[config.mk]
export PLATFORM = asap7
export DESIGN_NAME = inst_fetch_unit
export DESIGN_NICKNAME = d
export VERILOG_FILES = /design/src/rtl/inst_fetch_unit.sv
export SDC_FILE = /design/constraint.sdc
export NUM_CORES = 1
export LEC_CHECK = 0
export BUFFER_PORTS_ARGS = -buffer_cell BUFx2_ASAP7_75t_R
export CAP_MARGIN = 15
export CORE_UTILIZATION = 55
export CORNER = WC
export CTS_CLUSTER_SIZE = 25
export DETAILED_ROUTE_END_ITERATION = 8
export GPL_TIMING_DRIVEN = 0
export PLACE_DENSITY = 0.86
export SLEW_MARGIN = 20
export SYNTH_ARGS = -nofsm -noshare
export SYNTH_HDL_FRONTEND = slang
export SYNTH_SLANG_ARGS = --single-unit
[constraint.sdc]
# times in ps, capacitances in fF
create_clock -name CLK -period 1166 [get_ports CLK]
set_clock_uncertainty 15 [all_clocks]
set_input_delay 116.6 -clock CLK [delete_from_list [all_inputs] [get_ports CLK]]
set_output_delay 116.6 -clock CLK [all_outputs]
set_load 5 [all_outputs]
[src/rtl/inst_fetch_unit.sv]
// Fetch stage of the multi-cycle CPU. It owns the PC, runs the instruction
// memory read handshake and holds the fetched word in IR for the controller.
module inst_fetch_unit #(
    parameter logic [31:0] RESET_PC = 32'h0000_0000,
    parameter int unsigned MEM_LAT  = 1,
    parameter logic [5:0]  HALT_OP  = 6'b111111
) (
    input  logic        CLK,
    input  logic        Reset,
    input  logic        PCWre,
    input  logic [1:0]  PCSrc,
    input  logic [31:0] ExtImm,
    input  logic [31:0] RegRs,
    input  logic [31:0] IDataIn,
    output logic [31:0] IAddr,
    output logic        InsMemRW,
    output logic [31:0] IR,
    output logic [31:0] PC,
    output logic [31:0] PC4,
    output logic        ir_valid,
    output logic        halted,
    output logic        addr_err
);

    typedef enum logic [1:0] {
        IDLE  = 2'd0,
        FETCH = 2'd1,
        HOLD  = 2'd2,
        HALT  = 2'd3
    } state_t;

    localparam logic [3:0] LAST_CNT = 4'(MEM_LAT - 1);

    state_t      state_q, state_d;
    logic [31:0] pc_q, pc_d;
    logic [31:0] ir_q, ir_d;
    logic        ir_valid_q, ir_valid_d;
    logic        halted_q, halted_d;
    logic        addr_err_q, addr_err_d;
    logic [3:0]  lat_cnt_q, lat_cnt_d;

    logic [31:0] pc_plus4;
    logic [31:0] branch_target;
    logic [31:0] jump_target;
    logic [31:0] target;
    logic        target_misaligned;
    logic        halt_opcode;

    always_comb begin
        pc_plus4      = pc_q + 32'd4;
        branch_target = pc_plus4 + (ExtImm << 2);
        jump_target   = {pc_plus4[31:28], ir_q[25:0], 2'b00};
        case (PCSrc)
            2'b00:   target = pc_plus4;
            2'b01:   target = branch_target;
            2'b10:   target = RegRs;
            default: target = jump_target;
        endcase
        target_misaligned = (target[1:0] != 2'b00);
        halt_opcode       = (ir_q[31:26] == HALT_OP);
    end

    // A halt opcode in IR takes priority over any PCWre seen in HOLD.
    always_comb begin
        state_d    = state_q;
        pc_d       = pc_q;
        ir_d       = ir_q;
        ir_valid_d = ir_valid_q;
        halted_d   = halted_q;
        addr_err_d = addr_err_q;
        lat_cnt_d  = lat_cnt_q;

        case (state_q)
            IDLE: begin
                lat_cnt_d = 4'd0;
                state_d   = FETCH;
            end
            FETCH: begin
                if (lat_cnt_q == LAST_CNT) begin
                    ir_d       = IDataIn;
                    ir_valid_d = 1'b1;
                    lat_cnt_d  = 4'd0;
                    state_d    = HOLD;
                end else begin
                    lat_cnt_d = lat_cnt_q + 4'd1;
                end
            end
            HOLD: begin
                if (halt_opcode) begin
                    halted_d = 1'b1;
                    state_d  = HALT;
                end else if (PCWre) begin
                    ir_valid_d = 1'b0;
                    if (target_misaligned) begin
                        addr_err_d = 1'b1;
                        halted_d   = 1'b1;
                        state_d    = HALT;
                    end else begin
                        pc_d    = target;
                        state_d = FETCH;
                    end
                end
            end
            HALT: begin
                state_d = HALT;
            end
            default: begin
                state_d = IDLE;
            end
        endcase
    end

    always_ff @(posedge CLK or posedge Reset) begin
        if (Reset) begin
            state_q    <= IDLE;
            pc_q       <= RESET_PC;
            ir_q       <= 32'd0;
            ir_valid_q <= 1'b0;
            halted_q   <= 1'b0;
            addr_err_q <= 1'b0;
            lat_cnt_q  <= 4'd0;
        end else begin
            state_q    <= state_d;
            pc_q       <= pc_d;
            ir_q       <= ir_d;
            ir_valid_q <= ir_valid_d;
            halted_q   <= halted_d;
            addr_err_q <= addr_err_d;
            lat_cnt_q  <= lat_cnt_d;
        end
    end

    assign IAddr    = pc_q;
    assign PC       = pc_q;
    assign PC4      = pc_plus4;
    assign InsMemRW = (state_q == FETCH);
    assign IR       = ir_q;
    assign ir_valid = ir_valid_q;
    assign halted   = halted_q;
    assign addr_err = addr_err_q;

endmodule
==> out/metrics.json, run 1 <==
{
  "sta": {
    "min_clock_period_post_route_ps": 912,
    "max_fclk_ghz": 1.10,
    "max_slew.worst_pin.slew_ps": 130,
    "grt_setup_unrepaired": "false",
    "finalHoldViolCount": 0,
    "min_period_over_period_pct": 78.3,
    "worst_slew_margin_rel_pct": 59.2,
    "final_max_slew_viols": 0,
    "finalSetupViolations": 0,
    "finalSetupTns_ps": 0
  },
  "power": {
    "p_sw_uw": 313,
    "post-layout-total-power_uw": 656,
    "largest_vdd_supply_drop_uv": 1650,
    "leakage_uw": 1.43,
    "power.share.combinational_pct": 76.3,
    "switching_share_pct": 47.7,
    "power_frac_seq_pct": 17.0,
    "share_clk_of_total_power_pct": 6.7,
    "cell_internal_pwr_uw": 342,
    "power_density_nw_per_um2": 4730
  },
  "synthesis": {
    "count_of_synthesis_stage_warnings_from_yosys": 1,
    "ys_ff_latch": 73,
    "synthArstFlopShare_pct": 100,
    "ys.flop_type": "DFFASRHQNx1_ASAP7_75t_R",
    "synth_sequential_area_ratio_pct": 24.4,
    "cell_taking_the_most_area_after_synthesis": "DFFASRHQNx1_ASAP7_75t_R",
    "post_synth_instance_area_sq_um": 113,
    "synth_most_common_cell": "AO21x1_ASAP7_75t_R",
    "synth_area_leaders": "DFFASRHQNx1_ASAP7_75t_R (24%), AO21x1_ASAP7_75t_R (9.3%), XNOR2x2_ASAP7_75t_R (7.5%), OA21x2_ASAP7_75t_R (6.5%), AND2x2_ASAP7_75t_R (5.5%)",
    "synth.avg_cell_area_sq_um": 0.121,
    "synth_commonest_cells": "AO21x1_ASAP7_75t_R (120), INVx1_ASAP7_75t_R (109), BUFx2_ASAP7_75t_R (83)",
    "synth_cell_type_count": 45,
    "synth_top_area_share_pct": 24.4,
    "postSynthCellCount": 941
  },
  "worst_setup_path": {
    "worst_r2r_path_depth": 15,
    "worst-path-max-fanout": 10,
    "worst_path_max_delay_cell": "DFFASRHQNx1_ASAP7_75t_R",
    "timing.critical_path.required_ps": 1034,
    "reg2reg_to": "IAddr[31]",
    "critical_path.endpoint_type": "output pin",
    "critPathArrivalTime_ps": 781,
    "rr_startpoint": "IAddr[2]",
    "crit_path_max_incr_delay_ps": 105,
    "timing.reg2reg.setup_slack_ps": 256,
    "cell_by_cell_listing_of_the_critical_path": "BUFx3 > OR5x1 > BUFx3 > OR5x1 > BUFx4f > OR4x1 > OR3x1 > XNOR2x2 > BUFx2",
    "critPathKind": "reg -> out",
    "crit_path_start_kind": "flip-flop",
    "path_delay_family": "simple AND/OR/NAND/NOR gates",
    "critical_path_buf_inv_count": 4
  },
  "routing": {
    "detail_route.drc_violations": 0,
    "dr.pass1.iters": 6,
    "vias": 10300,
    "post_detailed_route_wirelength_per_cell_um": 2.33,
    "m3RoutedLength_um": 1500,
    "detail_route.vias_per_cell": 7.59,
    "m2Wirelength_um": 1030,
    "antenna_left": 0,
    "m4WireLength_um": 502,
    "initialDrtViolationCount": 199,
    "drt_wl_total_um": 3170
  },
  "cts": {
    "cts_post_setup_buffers_inserted": 0,
    "worst_skew_pair.late_latency_ps": 96,
    "cts_tree": "done",
    "cts_made_buffers": 9,
    "numClockSinks": 73,
    "postCtsResizedCells": 0,
    "buffers_from_clock_root_to_sink_at_most": 2,
    "cts-htree-levels": 3,
    "clk_transition_reported_paths_ps": 39,
    "clk_root_buffer_cell": "BUFx4_ASAP7_75t_R",
    "postCtsHoldBufs": 0
  },
  "finish": {
    "fill_cells": 1102,
    "final_nets": 1356,
    "layout.cell_area.non_filler_sq_um": 139,
    "area.growth.synth_to_final_pct": 22.3,
    "antenna_cells": 0,
    "stdcell_count": 1362,
    "postLayoutCoreUtil_pct": 69.0,
    "share_of_cells_above_drive_strength_1_pct": 50.6
  },
  "global_route": {
    "grt_max_degree": 32,
    "globalRoute.totalOverflow": 0,
    "vias_in_the_first_global_route": 9318,
    "grt_first_pass_wirelength_um": 4780,
    "track_usage_pct": 14.0
  },
  "die": {
    "die_h_um": 16.4,
    "floorplan.initialDensity_pct": 56.5,
    "core_sq_um": 201,
    "design.die.area_sq_um": 268,
    "die-width_um": 16.4,
    "placement_rows": 52,
    "ioPinCount": 233
  },
  "hold_path": {
    "worst_hold_path_type": "in -> async"
  },
  "run": {
    "max-cap-violations": 0
  },
  "run_status": {
    "status": "finished, final reports clean"
  },
  "placement": {
    "place.gp.congestion": 0.599,
    "dpl.cell_count": 1346,
    "detailed_place.area_sq_um": 137,
    "place.port_buffers": 227,
    "dpl.hpwl_um": 2600
  }
}
-- placed cells by master (no fill, tap or decap), types with 22 or more instances in the layout --
cell	netlist	final
AND2x2_ASAP7_75t_R	71	71
AND3x1_ASAP7_75t_R	27	27
AO21x1_ASAP7_75t_R	120	120
AO221x1_ASAP7_75t_R	28	28
BUFx2_ASAP7_75t_R	83	310
DFFASRHQNx1_ASAP7_75t_R	73	73
INVx1_ASAP7_75t_R	109	108
NAND2x1_ASAP7_75t_R	37	37
NOR2x1_ASAP7_75t_R	27	27
OA211x2_ASAP7_75t_R	23	23
OA21x2_ASAP7_75t_R	72	72
OR2x2_ASAP7_75t_R	22	22
OR3x1_ASAP7_75t_R	24	24
TIEHIx1_ASAP7_75t_R	1	73
XNOR2x2_ASAP7_75t_R	53	53
-- cell type report --
class / instances / area (sq um) / area share [%]
Timing Repair Buffer: 229 / 17.2 / 12.4
Clock inverter: 4 / 0.394 / 0.284
Tap cell: 104 / 3.03 / 2.19
Buffer: 92 / 7.07 / 5.10
Inverter: 110 / 4.87 / 3.51
Sequential cell: 73 / 27.7 / 19.9
Multi-Input combinational cell: 665 / 73.8 / 53.2
Clock buffer: 12 / 1.50 / 1.08
Tie cell: 73 / 3.19 / 2.30
-- routing by layer --
metal,track usage (%),vias to the layer above,part of all wire (%)
M6,0,0,0
M2,32.2,5421,33
M3,28.0,970,47
M7,0,-,0
M4,4.18,153,16
M5,3.80,0,4.4
M1,-,3788,-
-- per-stage QoR --
stage / hold slack, ps / setup slack [ps]
2_1_floorplan: 62.6 / 250
3_3_place_gp: 65.6 / 275
3_5_place_dp: 66.1 / 266
4_1_cts: 17.0 / 257
5_1_grt: 11.3 / 237
6_report: 18.4 / 254
-- cell families after synthesis --
family / synth area share (%)
AOI/OAI and AO/OA: 32.0
xor gates and xnor gates: 9.92
adders and majority gates: 2.33
buffers and inverters: 10.5
DFF: 24.4
other: 0.0386
and+or+nand+nor: 20.9
-- power groups by stage --
stage	logic, uW	registers, uW	clock network (uW)
2_1_floorplan	402	112	0
3_3_place_gp	493	113	0
3_5_place_dp	498	113	0
4_1_cts	499	112	43.8
5_1_grt	517	113	45.9
6_report	501	112	43.9
-- how the worst max path moves through the flow --
stage                     startpoint        end  slack (ps)  cells after the start
after global routing        IAddr[2]    PC4[31]         237                      9
after global placement      IAddr[2]  IAddr[30]         275                     15
after CTS                   IAddr[2]    PC4[31]         257                      9
after detailed placement    IAddr[2]  IAddr[21]         266                     15
final                       IAddr[2]    PC4[31]         254                      9
after floorplan             IAddr[2]  IAddr[21]         250                     15
-- flip-flops by register name (all words and copies together), names as in the netlist --
name / count
IAddr: 32
halted: 1
lat_cnt_q: 4
addr_err: 1
state_q: 2
ir_valid: 1
IR: 32
(Power assumes the default switching activity.)
==> run 2: changes to the inputs <==
--- a/config.mk
+++ b/config.mk
@@ -7,12 +7,12 @@
 export LEC_CHECK = 0
 export BUFFER_PORTS_ARGS = -buffer_cell BUFx2_ASAP7_75t_R
 export CAP_MARGIN = 15
-export CORE_UTILIZATION = 55
+export CORE_UTILIZATION = 50
 export CORNER = WC
 export CTS_CLUSTER_SIZE = 25
 export DETAILED_ROUTE_END_ITERATION = 8
 export GPL_TIMING_DRIVEN = 0
-export PLACE_DENSITY = 0.86
+export PLACE_DENSITY = 0.83
 export SLEW_MARGIN = 20
 export SYNTH_ARGS = -nofsm -noshare
 export SYNTH_HDL_FRONTEND = slang
==> constraint.sdc (replaced) <==
# times in ps, capacitances in fF
create_clock -name CLK -period 750 [get_ports CLK]
set_clock_uncertainty 15 [all_clocks]
set_input_delay 75 -clock CLK [delete_from_list [all_inputs] [get_ports CLK]]
set_output_delay 75 -clock CLK [all_outputs]
set_load 5 [all_outputs]
==> run 2 against run 1 <==
The run now ends with negative setup slack unresolved. Total power rose by 63%. Sequential power rose by 56%. Cell area increased by 6.4%. Worst hold slack worse by 6.3 ps. Critical path depth rose by 5. Worst setup slack lost 360 ps. Critical path type is now reg -> reg. Final cell count rose by 7.0%. Clock power up 41%. First-iteration DRC count increased by 47%. Non-clock buffer count up 90. Via count is 5.0% higher.
==> out/metrics.json, run 2 (synthesis results as in run 1) <==
{
  "sta": {
    "grt_setup_unrepaired": "true",
    "postLayoutSetupSlackWorst": {"value": -106, "unit": "ps", "change": "-360 ps"},
    "min_period_over_period_pct": 114,
    "finalHoldViolCount": {"value": 0, "change": "unchanged"},
    "worst_slew_margin_rel": {"value": 62.1, "unit": "%", "change": "+2.9 points"},
    "max_fclk_ghz": 1.17,
    "finalSetupViolations": {"value": 25, "change": "+25"},
    "final_max_slew_viols": {"value": 0, "change": "unchanged"},
    "max_slew.worst_pin.slew": {"value": 121, "unit": "ps", "change": "-9.35 ps"},
    "min_clock_period_post_route_ps": 856
  },
  "power": {
    "largest_vdd_supply_drop": {"value": 2590, "unit": "uV", "change": "+57%"},
    "power_density": {"value": 7250, "unit": "nW/um^2", "change": "+53%"},
    "post-layout-total-power": {"value": 1070, "unit": "uW", "change": "+63%"},
    "leakage": {"value": 1.58, "unit": "uW", "change": "+10%"}
  },
  "finish": {
    "antenna_cells": {"value": 0, "change": "unchanged"},
    "final_nets": {"value": 1446, "change": "+6.6%"},
    "area.growth.synth_to_final_pct": 30.1,
    "mostFrequentLayoutCell": "BUFx2_ASAP7_75t_R",
    "final_cell_mix": "BUFx2_ASAP7_75t_R (368), AO21x1_ASAP7_75t_R (120), INVx1_ASAP7_75t_R (108)",
    "share_of_cells_above_drive_strength_1": {"value": 54.3, "unit": "%", "change": "+3.7 points"}
  },
  "cts": {
    "clk_transition_reported_paths": {"value": 38, "unit": "ps", "change": "about the same"},
    "cts_tree": "done",
    "worst_skew_pair.late_latency": {"value": 97, "unit": "ps", "change": "about the same"},
    "buffers_from_clock_root_to_sink_at_most": {"value": 2, "change": "unchanged"},
    "cts-htree-levels": {"value": 3, "change": "unchanged"},
    "numClockSinks": {"value": 73, "change": "unchanged"},
    "clk_root_buffer_cell": "BUFx4_ASAP7_75t_R",
    "cts_made_buffers": {"value": 9, "change": "unchanged"}
  },
  "die": {
    "ioPinCount": {"value": 233, "change": "unchanged"},
    "die_h": {"value": 17.1, "unit": "um", "change": "+4.3%"},
    "die-width": {"value": 17.1, "unit": "um", "change": "+4.3%"},
    "core": {"value": 223, "unit": "sq um", "change": "+11%"},
    "placement_rows": {"value": 55, "change": "+5.8%"},
    "design.die.area": {"value": 291, "unit": "sq um", "change": "+8.8%"},
    "floorplan.initialDensity": {"value": 50.9, "unit": "%", "change": "-5.6 points"}
  },
  "routing": {
    "detail_route.drc_violations": {"value": 0, "change": "unchanged"},
    "antenna_left": {"value": 0, "change": "unchanged"},
    "m2Wirelength": {"value": 1090, "unit": "um", "change": "+5.4%"},
    "detail_route.vias_per_cell": {"value": 7.44, "change": "-1.9%"},
    "m3RoutedLength": {"value": 1590, "unit": "um", "change": "+5.9%"},
    "m4WireLength": {"value": 524, "unit": "um", "change": "+4.4%"},
    "post_detailed_route_wirelength_per_cell": {"value": 2.28, "unit": "um", "change": "-2.0%"},
    "vias": {"value": 10800, "change": "+5.0%"},
    "initialDrtViolationCount": {"value": 292, "change": "+47%"},
    "drt_wl_total": {"value": 3330, "unit": "um", "change": "+5.0%"},
    "dr.pass1.iters": {"value": 4, "change": "-2"}
  },
  "hold_path": {
    "worst_hold_path_type": "in -> reg"
  },
  "worst_setup_path": {
    "critPathKind": "reg -> reg",
    "critical_path.endpoint_type": "flip-flop",
    "critPathArrivalTime": {"value": 908, "unit": "ps", "change": "+127 ps"},
    "crit_path_start_kind": "flip-flop",
    "timing.critical_path.required": {"value": 801, "unit": "ps", "change": "-233 ps"},
    "worst-path-max-fanout": {"value": 6, "change": "-4"}
  },
  "global_route": {
    "track_usage": {"value": 13.5, "unit": "%", "change": "-0.44 points"},
    "globalRoute.totalOverflow": {"value": 0, "change": "unchanged"},
    "grt_max_degree": {"value": 31, "change": "-3.1%"},
    "vias_in_the_first_global_route": {"value": 9723, "change": "+4.3%"},
    "grt_first_pass_wirelength": {"value": 4980, "unit": "um", "change": "+4.2%"}
  },
  "run_status": {
    "failed_checks": "negative setup slack",
    "status": "complete, but fails checks"
  },
  "placement": {
    "dpl.hpwl": {"value": 2600, "unit": "um", "change": "-0.21%"},
    "place.gp.congestion": {"value": 0.592, "change": "-1.2%"},
    "place.port_buffers": {"value": 227, "change": "unchanged"},
    "dp_worst_setup_slack": {"value": -155, "unit": "ps", "change": "-422 ps"}
  },
  "run": {
    "max-cap-violations": {"value": 0, "change": "unchanged"}
  }
}
-- run 2: per-layer routing --
metal,GRT usage [%],vias up,part of all wire [%]
M7,0,-,0
M1,-,3965,-
M4,4.86,142,16
M3,26.9,1014,48
M5,3.53,0,3.9
M6,0,0,0
M2,30.8,5727,33
-- run 2: cell type report --
type,instances,area (sq um)
tie cells,73,3.19
clock buffers,11,1.20
multi-input cells,665,74.9
repair buffers,321,24.9
flip-flops and latches,73,27.7
well taps,110,3.21
plain buffers,90,7.13
fillers,1188,75.4
clock inverters,5,0.467
inverters,110,4.87
-- run 2: final timing paths --
path                            depth (start not counted)  slack (ps)  startpoint    endpoint
worst max-delay path                                   14        -106    IAddr[2]   IAddr[31]
worst min-delay path                                    3          12       PCWre  state_q[1]
worst max register to register                         14        -106    IAddr[2]   IAddr[31]
worst min register to register                          1          69      halted      halted
max in group asynchronous                               5         594       Reset   IAddr[12]
min in group asynchronous                               4          28       Reset   IAddr[27]
-- run 2: worst max-delay path, stage by stage (launching register included) --
cell and delay, ps:
DFFASRHQNx1_ASAP7_75t_R 106, BUFx6f_ASAP7_75t_R 40, OR5x1_ASAP7_75t_R 79, OR5x2_ASAP7_75t_R 118
BUFx6f_ASAP7_75t_R 44, OR5x1_ASAP7_75t_R 67, OA211x2_ASAP7_75t_R 63, BUFx6f_ASAP7_75t_R 31
AND4x1_ASAP7_75t_R 33, AOI221x1_ASAP7_75t_R 26, OA21x2_ASAP7_75t_R 39, OA211x2_ASAP7_75t_R 47
OA211x2_ASAP7_75t_R 46, XNOR2x1_ASAP7_75t_R 33, OA21x2_ASAP7_75t_R 36
-- run 2: timing repair --
item,in CTS,in global routing
setup endpoints to repair,30,29
endpoints found under the hold margin,46,4
hold buffers,33,1
resized for setup,30,17
cloned,2,0
pin swaps,41,24
setup buffers,37,19
-- run 2: report_power, final --
group          switching [uW]  internal (uW)
registers                27.1            147
logic                     439            393
clock network            36.7           25.4
-- run 2: stage by stage --
stage	hold slack, ps	area [sq um]	TNS (ps)	utilization [%]	cells
2_1_floorplan	62.6	117	-1940	-	1013
3_3_place_gp	65.7	137	-1771	61.3	1350
3_5_place_dp	69.6	137	-1844	61.6	1352
4_1_cts	0.786	146	-1442	65.3	1439
5_1_grt	3.22	148	-1980	66.2	1458
6_report	12.1	148	-1627	66.2	1458
